File: src/rtl/fht_input_loader.sv
`default_nettype none
// ============================================================================
// Module   : fht_input_loader
// Brief    : Streams one frame of samples into the four FHT banks in
//            bit-reversed order, then kicks fht_control and waits for it.
// Revision : 1.0
// ============================================================================
module fht_input_loader #(
    parameter int D_BIT = 16,
    parameter int A_BIT = 8,
    parameter int N_BIT = 10
) (
    input  logic             iCLK,
    input  logic             iRESET,
    input  logic [D_BIT-1:0] iDATA,
    input  logic             iVALID,
    input  logic             iSOF,
    output logic             oREADY,
    input  logic             iFHT_RDY,
    output logic [A_BIT-1:0] oADDR,
    output logic [D_BIT-1:0] oDATA,
    output logic             oWE_0,
    output logic             oWE_1,
    output logic             oWE_2,
    output logic             oWE_3,
    output logic             oSTART,
    output logic             oBUSY,
    output logic             oSOF_ERR,
    output logic [7:0]       oFRAME_CNT
);

    typedef enum logic [2:0] {
        S_IDLE      = 3'd0,
        S_LOAD      = 3'd1,
        S_KICK      = 3'd2,
        S_WAIT_BUSY = 3'd3,
        S_WAIT_DONE = 3'd4
    } state_t;

    localparam logic [N_BIT:0] c_LAST = {1'b0, {N_BIT{1'b1}}};
    localparam logic [N_BIT:0] c_ONE  = {{N_BIT{1'b0}}, 1'b1};

    state_t           state_q;
    logic [N_BIT:0]   cnt_q;
    logic [3:0]       we_q;
    logic [A_BIT-1:0] addr_q;
    logic [D_BIT-1:0] data_q;
    logic             start_q;
    logic             sof_err_q;
    logic [7:0]       frame_cnt_q;

    logic             w_accept;
    logic             w_write;
    logic [N_BIT-1:0] w_index;
    logic [N_BIT-1:0] w_rev;

    function automatic logic [N_BIT-1:0] bit_rev(input logic [N_BIT-1:0] n);
        logic [N_BIT-1:0] r;
        r = '0;
        for (int i = 0; i < N_BIT; i++) begin
            r[i] = n[N_BIT-1-i];
        end
        return r;
    endfunction

    always_comb begin
        oREADY = 1'b0;
        case (state_q)
            S_IDLE:  oREADY = iFHT_RDY;
            S_LOAD:  oREADY = 1'b1;
            default: oREADY = 1'b0;
        endcase
    end

    // SOF always restarts at index 0; non-SOF samples in IDLE are dropped.
    assign w_accept = iVALID & oREADY;
    assign w_write  = w_accept & (iSOF | (state_q == S_LOAD));
    assign w_index  = iSOF ? '0 : cnt_q[N_BIT-1:0];
    assign w_rev    = bit_rev(w_index);

    always_ff @(posedge iCLK) begin
        if (iRESET) begin
            state_q     <= S_IDLE;
            cnt_q       <= '0;
            we_q        <= '0;
            addr_q      <= '0;
            data_q      <= '0;
            start_q     <= 1'b0;
            sof_err_q   <= 1'b0;
            frame_cnt_q <= '0;
        end else begin
            we_q      <= '0;
            start_q   <= 1'b0;
            sof_err_q <= 1'b0;

            if (w_write) begin
                we_q   <= 4'b0001 << w_rev[1:0];
                addr_q <= w_rev[N_BIT-1:2];
                data_q <= iDATA;
            end

            case (state_q)
                S_IDLE: begin
                    cnt_q <= '0;
                    if (w_accept && iSOF) begin
                        cnt_q   <= c_ONE;
                        state_q <= S_LOAD;
                    end
                end
                S_LOAD: begin
                    if (w_accept) begin
                        if (iSOF) begin
                            cnt_q     <= c_ONE;
                            sof_err_q <= 1'b1;
                        end else if (cnt_q == c_LAST) begin
                            cnt_q       <= '0;
                            start_q     <= 1'b1;
                            frame_cnt_q <= frame_cnt_q + 8'd1;
                            state_q     <= S_KICK;
                        end else begin
                            cnt_q <= cnt_q + c_ONE;
                        end
                    end
                end
                S_KICK:      state_q <= S_WAIT_BUSY;
                S_WAIT_BUSY: if (!iFHT_RDY) state_q <= S_WAIT_DONE;
                S_WAIT_DONE: if (iFHT_RDY)  state_q <= S_IDLE;
                default:     state_q <= S_IDLE;
            endcase
        end
    end

    assign oWE_0      = we_q[0];
    assign oWE_1      = we_q[1];
    assign oWE_2      = we_q[2];
    assign oWE_3      = we_q[3];
    assign oADDR      = addr_q;
    assign oDATA      = data_q;
    assign oSTART     = start_q;
    assign oSOF_ERR   = sof_err_q;
    assign oBUSY      = (state_q != S_IDLE);
    assign oFRAME_CNT = frame_cnt_q;

endmodule
`default_nettype wire
File: config.mk
export PLATFORM = asap7
export DESIGN_NAME = fht_input_loader
export DESIGN_NICKNAME = d
export VERILOG_FILES = /design/src/rtl/fht_input_loader.sv
export SDC_FILE = /design/constraint.sdc
export NUM_CORES = 1
export LEC_CHECK = 0
export ABC_AREA = 1
export BUFFER_PORTS_ARGS = -buffer_cell BUFx2_ASAP7_75t_R
export CORE_MARGIN = 2.5
export CORE_UTILIZATION = 39
export CORNER = BC
export CTS_CLUSTER_DIAMETER = 30
export CTS_CLUSTER_SIZE = 12
export DETAILED_ROUTE_END_ITERATION = 12
export PLACE_DENSITY = 0.64
export RECOVER_POWER = 100
export SETUP_SLACK_MARGIN = 2.0
export SYNTH_ARGS = -nofsm -noshare
export SYNTH_HDL_FRONTEND = slang
export SYNTH_SLANG_ARGS = --single-unit
File: constraint.sdc
# times in ps, capacitances in fF
create_clock -name iCLK -period 474 [get_ports iCLK]
set_input_delay 23.7 -clock iCLK [delete_from_list [all_inputs] [get_ports iCLK]]
set_output_delay 23.7 -clock iCLK [all_outputs]
set_load 1 [all_outputs]
Yosys cells after proc, flatten, opt, wreduce, memory -nomap -nowiden
Cells that the tools add are included.
{"block": "op_classes", "n_addsub": 2, "eq_ne": 11, "shift": 1, "muxes": 16, "n_bitwise": 7, "reduce_logical": 10}
{"op": "$mux 11", "count": 3}
{"op": "$pmux 11 s2", "count": 1}
{"op": "$mux 3", "count": 6}
{"op": "$pmux 3 s5", "count": 1}
{"op": "$add 11x1->11 const B", "count": 1}
{"op": "$eq 11x10->1 const B", "count": 1}
{"op": "$mux 10", "count": 1}
{"op": "$ne 2x2->1 const B", "count": 5}
{"op": "$add 8x1->8 const B", "count": 1}
{"op": "$eq 3x2->1 const B", "count": 2}
{"op": "$reduce_and 6->1", "count": 1}
{"op": "$not 1->1", "count": 4}
{"op": "$reduce_and 4->1", "count": 1}
{"op": "$reduce_or 4->1", "count": 1}
{"op": "$shl 1x2->4 const A", "count": 1}
{"op": "$eq 3x1->1 const B", "count": 1}
{"op": "$eq 3x3->1 const B", "count": 1}
{"op": "$logic_not 3->1", "count": 1}
{"op": "$mux 1", "count": 3}
{"op": "$reduce_bool 3->1", "count": 1}
{"op": "$reduce_or 3->1", "count": 1}
{"op": "$and 1x1->1", "count": 2}
{"op": "$ne 2x1->1 const B", "count": 1}
{"op": "$pmux 1 s2", "count": 1}
{"op": "other kinds (5)", "count": 5}
{"block": "word_totals", "reg_bits": 52, "inputBits": 21, "output_inout_bits": 40, "elab_cells": 55}

Longest topological paths before layout
Gate-level depths: netlist of run 1.
{"block": "depth", "ltp_word": 6, "ltp_mapped": 9, "ltp_nobuf": 9}

Worst setup path after synthesis of run 1
OpenSTA, ideal clock, no wires.
{"block": "synth_path", "path_kind": "register to register", "start": "register state_q[2]", "end": "register cnt_q[10]", "setup_ps": 14.2, "t_arrival_ps": 190.6, "required_time_ps": 459.8, "slack_ps": 269.2, "path_stages_with_launch": 8, "n_path_buf": 1, "synth_period_minus_slack_ps": 204.8, "path_cell_list": "DFFHQNx1 > OA211x2 > BUFx2 > NAND2x1 > NOR2x1 > NAND2x1 > NOR2x1 > NOR3x1"}
{"block": "synth_between", "elab_chain_cells": 5, "elab_cells_between_ends": 8, "cone_classes": "2 x eq/ne; 2 x mux; 1 x bitwise; 3 x reduce/logical"}
{"element": "start: declaration", "line": "43", "source": "state_t state_q;"}
{"element": "start signal: assignment", "line": "83", "source": "state_q <= S_IDLE;"}
{"element": "start signal: assignment", "line": "107", "source": "state_q <= S_LOAD;"}
{"element": "start signal: assignment", "line": "119", "source": "state_q <= S_KICK;"}
{"element": "$eq 3x1->1 / $logic_not 3->1 (equally long branches)", "line": "68, 102"}
{"element": "$pmux 1 s2", "line": "68", "source": "case (state_q)"}
{"element": "$and 1x1->1", "line": "76", "source": "assign w_accept = iVALID & oREADY;"}
{"element": "$ne 2x2->1 (no line)"}
{"element": "$reduce_and 2->1 (no line)"}
{"element": "end signal: assignment", "line": "106", "source": "cnt_q <= c_ONE;"}
{"element": "end signal: assignment", "line": "113", "source": "cnt_q <= c_ONE;"}
{"element": "end signal: assignment", "line": "121", "source": "cnt_q <= cnt_q + c_ONE;"}
{"element": "end: declaration", "line": "44", "source": "logic [N_BIT:0] cnt_q;"}
Several ways; a longest one is shown, not always the timed one.
A chain may end at the register's enable or synchronous reset.

Worst setup path in the final report of run 1
{"block": "layout_path", "start": "register state_q[0]", "end": "register data_q[2] (netlist: oDATA[2])"}
{"block": "layout_between", "elab_chain_cells": 4, "elab_cells_between_ends": 6, "cone_classes": "1 x eq/ne; 1 x mux; 3 x bitwise; 1 x reduce/logical"}
{"element": "$eq 3x1->1 / $logic_not 3->1 (equally long branches)", "line": "68, 77"}
{"element": "$pmux 1 s2", "line": "68"}
{"element": "$and 1x1->1", "line": "76"}
{"element": "$and 1x1->1 *", "line": "77", "source": "assign w_write = w_accept & (iSOF | (state_q == S_LOAD));"}
{"element": "end signal: assignment", "line": "99", "source": "data_q <= iDATA;"}
{"element": "end: declaration", "line": "47", "source": "logic [D_BIT-1:0] data_q;"}
Every way passes the cells marked *; elsewhere a longest branch is shown, timed or not.

==> impl_results.md, run 1 <==
* Crit end category: flip-flop
* Post-CTS Setup Inserts at 0
* DP Area at 42.7 sq um
* Setup-failing EPs final at 0
* Synth area leaders: DFFHQNx1, NOR2x1, INVx1, NAND2x1, AOI21x1
* Largest net degree at the start of global routing at 24
* Arr. time, crit path at between 300 and 400 ps
* CP Class: reg2reg
* Design Power at 362 uW
* Clock sink total at 52
* Share of layout cells above drive strength 1 at 0.320
* All-layer global routing usage at 0.0420
* P per Cell Area at ~8000 nW/um^2
* Min-Delay Path Class: in2reg
* Worst slew margin at 0.359
* Yosys top cell by area: DFFHQNx1
* Clock Tree Root: BUFx2
* Vias in the first global route at 2401
* Yosys warning total at 1
* Ant. Diodes at 0
* Num CTS Buffers at 5
* Routed length on M2 at roughly 300 um
* H-tree levels at 2
* Via count at ~2500
* Maximum clock rate at 3.53 GHz
* Clock Tree Buf Depth at 2
* Worst endpoint required time at 517 ps
* Design area at 45.3 sq um
* Worst-path clk slew at 36 ps
* Core Box Area at 91.9 sq um
* Final Skew at ~6 ps
* First-pass GRT wire length at 1180 um
* DPL Wire Length at 571 um
* Hold buffers post-CTS at 18
* DRC at 0
* Die Span Y at 14.8 um
* Die width at 14.8 um
* Status: complete, no violations
* Post-cts resize count at 0
* Num ports at slightly above 60
* CP Max Fanout at 23
* Post-synthesis sequential area ratio at 0.408
* Worst-Skew Late Latency at between 40 and 50 ps
* Synthesized instance count at 301
* Mapped Area at 37.2 sq um
* Port buffer count at 60
* Min cycle time layout at 283 ps
* Setup TNS at 0 ps
* Syn nets at 322
* CP Launch Type: flip-flop
* Starting Density at 0.404
* Wire length per cell at 1.66 um
* Routed vias/inst at 5.65
* Final ANT Viol Nets at 0
* Yosys reg bits at 52
* 1st-iter DRT viols at 59
* DRT Pass-1 Iters at 2
* Post-synth cell types at 27
* CTS tree: done
* Worst vdd ir at about 0.0025 V
* M4 wire len at between 60 and 70 um
* Post-synth top area share at 0.408
* Final hold violation count at 0
* Final wirelength at between 700 and 800 um
* M3 wire length at 328 um
* Leak at 26.1 nW
* Synthesis-to-layout area growth at 21.9%
* FP Rows at 35
* RSZ-0062 raised after global routing: false
* Syn Area/Cell at 0.123 sq um
* Max-cap violations at 0
* Placer Congestion at 0.512
* Total global routing overflow at 0
* Worst slew pin tran at 205 ps
* Die area at 218 sq um
* Fin crit share at 0.598
* Max-slew violations at 0
* # nets final at 398
==> power breakdown <==
part | total (mW) | switching (mW) | internal [mW] | leakage, nW
Clock | 0.117 | 0.0577 | 0.0596 | 0.996
Combinational | 0.0641 | 0.0373 | 0.0267 | 16.6
Sequential | 0.181 | 0.00534 | 0.176 | 8.55
==> through the flow <==
step | instances | hold slack, ps | util | setup slack, ps
floorplan | 301 | 27.3 | - | 269
global placement | 421 | 36.1 | 0.465 | 234
detailed placement | 421 | 36.2 | 0.465 | 230
CTS | 447 | 0.557 | 0.494 | 224
global route | 448 | 0.206 | 0.493 | 174
finish | 448 | 2.24 | 0.493 | 191
==> sequential cells by signal, summed over array words and instances (netlist names) <==
| register | flops |
|---|---|
| cnt_q | 11 |
| oADDR | 8 |
| oDATA | 16 |
| oFRAME_CNT | 8 |
| oSOF_ERR | 1 |
| oSTART | 1 |
| state_q | 3 |
| we_q | 4 |
==> kinds of logic after synthesis <==
family	count (synthesis)	share of synthesized area
and+or+nand+nor	102	0.267
buffers and inverters	76	0.104
AOI/OAI and AO/OA	66	0.200
DFF	52	0.408
xor gates and xnor gates	5	0.0216
==> cell usage after synthesis <==
library cell	instances
INVx1	63
DFFHQNx1	52
NOR2x1	44
NAND2x1	23
AOI21x1	17
AO21x1	15
AO21x2	13
AND2x2	8
AND3x1	8
NOR3x1	8
BUFx2	7
OAI22x1	7
OAI21x1	5
XOR2x2	5
NAND3x1	4
OA21x2	4
AND4x1	3
AOI211x1	3
BUFx6f	2
INVx2	2
OR2x2	2
AND3x2	1
AOI22x1	1
BUFx3	1
INVx4	1
NAND2x2	1
OA211x2	1
==> worst max-delay path, stage by stage (launching register included) <==
cell      delay, ps
DFFHQNx1         55
INVx1            24
AND3x1           36
AOI22x1          25
NAND2x1          89
NOR2x1           21
AO21x1           20
==> metal layers <==
metal | track usage | vias to the layer above | share of wire
M5 | 0.0180 | 0 | 0.066
M6 | 0 | 0 | 0
M7 | 0 | - | 0
M2 | 0.0928 | 1301 | 0.41
M3 | 0.0790 | 109 | 0.44
M1 | - | 1083 | -
M4 | 0.0153 | 36 | 0.086
==> placed cells by master, fill, tap and decap left out, drive strengths merged <==
cell and n:
BUF 86, INV 66, DFFHQN 52, NOR2 44
AO21 28, NAND2 24, AOI21 17, AND3 9
AND2 8, NOR3 8, OAI22 7, XOR2 5
OAI21 5, OA21 4, NAND3 4, AOI211 3
AND4 3, OR2 2, OA211 1, AOI22 1
CKINVDC 1
==> path summary, 6_finish.rpt <==
| kind | start | endpoint | slack [ps] | depth (start not counted) |
|---|---|---|---|---|
| max | state_q[0] | oDATA[2] | 191 | 6 |
| max reg2reg | state_q[0] | oDATA[2] | 191 | 6 |
| min reg2reg | oADDR[4] | oADDR[4] | 38 | 1 |
| min | iSOF | we_q[0] | 2 | 3 |
==> final cells by class <==
cell class,instances,area [sq um]
fill,499,46.6
clock buffer,7,1.04
multi-input combinational,173,18.1
inverter,66,2.90
timing repair buffer,79,5.76
sequential,52,15.2
clock inverter,1,0.321
tap,70,2.04
(Power assumes the default switching activity.)
==> run 2, diff against run 1 <==
==> constraint.sdc (replaced) <==
# times in ps, capacitances in fF
create_clock -name iCLK -period 295 [get_ports iCLK]
set_input_delay 14.75 -clock iCLK [delete_from_list [all_inputs] [get_ports iCLK]]
set_output_delay 14.75 -clock iCLK [all_outputs]
set_load 1 [all_outputs]
==> run 2 against run 1 <==
  * Final area grew 1.9%
  * Non-clock buffer count grew 18
  * Via count shrank 0.40%
  * First-iteration DRC count shrank 46%
  * Highest routed layer unchanged
  * Sequential power grew 61%
  * Global-route usage is essentially flat
  * Hold slack gained 0.99 ps
  * Flip-flop and latch count is the same
  * Largest cell class unchanged
  * Largest power group unchanged
  * Clock skew shrank 1.2 ps
  * Sequential share of layout area shrank 0.63 points
==> impl_results.md, run 2 (same netlist as run 1, synthesis figures left out) <==
* Post-cts resize count at 0
* Vias in the first global route at about 2400
* First-pass GRT wire length at 1210 um
* Total global routing overflow at 0
* Fin crit share at 0.828
* Final hold violation count at 0
* Die width at around 15 um
* Port buffer count at 60
* Maximum clock rate at about 4.1 GHz
* Share of layout cells above drive strength 1 at 0.356
* CTS tree: done
* Design area at 46.2 sq um
* Setup TNS at 0 ps
* Worst slew pin tran at 118 ps
* CP Max Fanout at 23
* Routed vias/inst at 5.41
* RSZ-0062 raised after global routing: false
* Num CTS Buffers at 5
* DPL Wire Length at 576 um
* Arr. time, crit path at about 290 ps
* Clock Tree Buf Depth at 2
* Synthesis-to-layout area growth at 24.3%
* Setup-failing EPs final at 0
* CP Launch Type: flip-flop
* Max reg flops at 16
* Routed length on M2 at around 320 um
* Clock sink total at 52
* Worst vdd ir at 0.00335 V
* P per Cell Area at 11800 nW/um^2
* Status: complete, no violations
* M4 wire len at 53 um
* Starting Density at 0.404
* Core Box Area at 91.9 sq um
* Num ports at 61
* Most frequent cells in the layout: BUFx2, INVx1, DFFHQNx1
* Commonest non-fill, non-tap cell in the layout: BUFx2
* All-layer global routing usage at 0.0419
* Worst-path clk slew at 36 ps
* Worst endpoint required time at 339 ps
* Min cycle time layout at 244 ps
* Max-slew violations at 0
* Via count at roughly 2500
* Ant. Diodes at 0
* Utilization after layout at 0.503
* Hold Slack at 3.23 ps
* CP Class: reg2reg
* Final wirelength at 740 um
* # nets final at 416
* Leak at 26.8 nW
* Crit end category: flip-flop
* Final Skew at 4.91 ps
* FP Rows at 35
* DP Area at 42.8 sq um
* H-tree levels at 2
* Wire length per cell at 1.59 um
* Worst slew margin at 0.630
* Min-Delay Path Class: in2reg
* Design Power at 546 uW
* DRT Pass-1 Iters at 2
* M3 wire length at 325 um
* DRC at 0
* Final ANT Viol Nets at 0
* Post-CTS Setup Inserts at 0
* Hold buffers post-CTS at 36
* Die Span Y at between 10 and 15 um
* Worst-Skew Late Latency at between 40 and 50 ps
* Placer Congestion at 0.512
* 1st-iter DRT viols at 32
* Max-cap violations at 0
* Die area at 218 sq um
* Clock Tree Root: BUFx2
* Largest net degree at the start of global routing at 24
-- run 2: changes by cell type in the layout (fill, tap and decap cells not counted), sizes merged --
cell     change
CKINVDC      -1
BUF         +17
INV          +2
-- run 2: worst paths after layout --
check,startpoint,to,slack [ps],cells past startpoint
worst max-delay path,state_q[0],oDATA[4],51,6
worst min-delay path,iRESET,oFRAME_CNT[4],3,3
worst max register to register,state_q[0],oDATA[4],51,6
worst min register to register,oADDR[4],oADDR[4],38,1
-- run 2: layout make-up --
type | instances | area [sq um]
clock inverter | 2 | 0.219
timing repair buffer | 97 | 7.07
sequential | 52 | 15.2
tap | 70 | 2.04
clock buffer | 6 | 0.598
fill | 488 | 45.7
inverter | 66 | 2.95
multi-input combinational | 173 | 18.1
-- run 2: metrics by stage --
stage | worst slack, ps | std cells
6_report | 50.7 | 466
5_1_grt | 38.6 | 466
4_1_cts | 64.3 | 466
3_5_place_dp | 63.7 | 422
3_3_place_gp | 67.7 | 422
2_1_floorplan | 90.2 | 301
-- run 2: worst max-delay path, stage by stage, from the launching register on --
cell,delay [ps]
DFFHQNx1,55
INVx1,24
AND3x1,36
AOI22x1,27
NAND2x2,48
NOR2x1,16
AO21x2,21
-- run 2: where the power goes --
| part | switching [mW] | internal, mW |
|---|---|---|
| clock network | 0.0932 | 0.0535 |
| logic | 0.0617 | 0.0470 |
| registers | 0.00858 | 0.282 |
-- run 2: metal layers --
metal	global-route usage	share of wire	vias up
M1	-	-	1119
M2	0.0958	0.43	1273
M3	0.0772	0.44	89
M4	0.0143	0.072	38
M5	0.0172	0.058	0
M6	0	0	0
M7	0	0	-
==> run 3, diff against run 2 <==
==> constraint.sdc (replaced) <==
# times in ps, capacitances in fF
create_clock -name iCLK -period 250 [get_ports iCLK]
set_input_delay 12.5 -clock iCLK [delete_from_list [all_inputs] [get_ports iCLK]]
set_output_delay 12.5 -clock iCLK [all_outputs]
set_load 1 [all_outputs]
==> run 3 against run 2 <==
  * Final area shrank 0.22%
  * Total power grew 9.6%
  * Sequential power grew 18%
  * Combinational power up 21%
  * Critical endpoint is now oADDR[4]
  * Largest power group unchanged
==> impl_results.md, run 3 (same netlist as run 1, synthesis figures left out) <==
* Share of layout cells above drive strength 1 at 0.360
* # nets final at ~420
* CP Class: reg2reg
* M3 wire length at 313 um
* Num CTS Buffers at 5
* Largest net degree at the start of global routing at 21
* Clock Tree Buf Depth at 2
* Core Box Area at 91.9 sq um
* Routed vias/inst at 5.45
* All-layer global routing usage at 0.0423
* Max-cap violations at 0
* M4 wire len at 68 um
* Min cycle time layout at 231 ps
* Min-Delay Path Class: in2reg
* Worst slew pin tran at 85.1 ps
* Clock Tree Root: BUFx2
* Post-cts resize count at 0
* Port buffer count at 60
* Commonest non-fill, non-tap cell in the layout: BUFx2
* Setup-failing EPs final at 0
* Arr. time, crit path at 261 ps
* Die area at ~220 sq um
* Die width at 14.8 um
* Max reg flops at 16
* Post-CTS Setup Inserts at 0
* 1st-iter DRT viols at 34
* CP Launch Type: flip-flop
* Via count at 2546
* Worst-path clk slew at about 31 ps
* Final ANT Viol Nets at 0
* Max-slew violations at 0
* Clock sink total at 52
* CP Cell Sequence: INVx2 -> AOI211x1 -> AOI22x1 -> NAND2x2 -> BUFx3 -> OAI22x1
* Slowest cell on crit path: DFFHQNx1
* Final hold violation count at 0
* DPL Wire Length at 580 um
* Post-route worst setup slack at approximately 19 ps
* Leak at between 20 and 30 nW
* FP Rows at 35
* CP top delay family: compound AO/OA/AOI/OAI gates
* Ant. Diodes at 0
* Worst slew margin at 0.734
* Die Span Y at 14.8 um
* First-pass GRT wire length at 1210 um
* Num ports at 61
* Fin crit share at 0.923
* CTS tree: done
* Synthesis-to-layout area growth at 24.0%
* DRT Pass-1 Iters at 2
* Most frequent cells in the layout: BUFx2, INVx1, DFFHQNx1
* Worst endpoint required time at 280 ps
* WP buf/inv at 2
* Starting Density at 0.404
* Routed length on M2 at 307 um
* Crit-path max cell delay at 57 ps
* Vias in the first global route at 2504
* Placer Congestion at 0.507
* H-tree levels at 2
* Total global routing overflow at 0
* Wire length per cell at 1.58 um
* Final Skew at approximately 3.8 ps
* DRC at 0
* Crit end category: flip-flop
* Worst vdd ir at between 0.003 and 0.004 V
* Worst-Skew Late Latency at 41 ps
* P per Cell Area at 13000 nW/um^2
* Setup TNS at 0 ps
* Final wirelength at 737 um
* Maximum clock rate at 4.33 GHz
* Setup WS pre-CTS at 30.6 ps
* Status: complete, no violations
* Filler cells at 507
* CP Max Fanout at 17
* RSZ-0062 raised after global routing: false
## run 3: cell types whose count changed in the layout (fill, tap and decap cells not counted)
cell	delta
INVx5	-1
INVx1	-1
BUFx12	-1
INVx2	+1
INVx6	-1
INVx3	+1
BUFx3	+3
## run 3: metrics by stage
step / cell area [sq um] / instances / power [mW] / util / hold slack (ps)
finish: 46.1 / 467 / 0.599 / 0.501 / 3.84
global route: 46.1 / 467 / 0.620 / 0.501 / 2.05
CTS: 46.1 / 467 / 0.606 / 0.502 / 2.41
detailed placement: 43.0 / 425 / 0.478 / 0.468 / 28.6
global placement: 43.0 / 425 / 0.477 / 0.468 / 28.5
floorplan: 37.1 / 301 / 0.448 / - / 16.1
## run 3: worst min-delay path, cell delays in order
cell     delay (ps)
BUFx2            10
BUFx2            24
AOI21x1           9
## run 3: routing by layer
metal,track usage,vias to the layer above,part of all wire
M1,-,1123,-
M2,0.0958,1274,0.42
M3,0.0772,112,0.42
M4,0.0164,37,0.092
M5,0.0170,0,0.064
M6,0,0,0
M7,0,-,0
## run 3: final timing paths
check | startpoint | end | slack, ps | cells past startpoint
setup / recovery | state_q[2] | oADDR[4] | 19 | 6
hold / removal | iRESET | oFRAME_CNT[4] | 4 | 3
setup reg to reg | state_q[2] | oADDR[4] | 19 | 6
hold reg to reg | cnt_q[8] | we_q[1] | 37 | 1
## run 3: layout make-up
cell class,count,area (sq um),area share
Multi-Input combinational cell,173,18.1,0.393
Sequential cell,52,15.2,0.329
Timing Repair Buffer,100,7.33,0.159
Inverter,66,2.96,0.0643
Tap cell,70,2.04,0.0443
Clock buffer,5,0.365,0.00791
Clock inverter,1,0.0729,0.00158
## run 3: timing repair
action	4_1_cts	5_1_grt
hold endpoints to repair	27	0
setup endpoints to repair	0	0
hold buffers	36	0
## run 3: power breakdown
part / total, mW / switching (mW) / internal [mW] / leakage (nW)
sequential: 0.343 / 0.0101 / 0.333 / 8.55
combinational: 0.132 / 0.0739 / 0.0582 / 17.8
clock: 0.124 / 0.0940 / 0.0298 / 0.266
total: 0.599 / 0.178 / 0.420 / 26.6
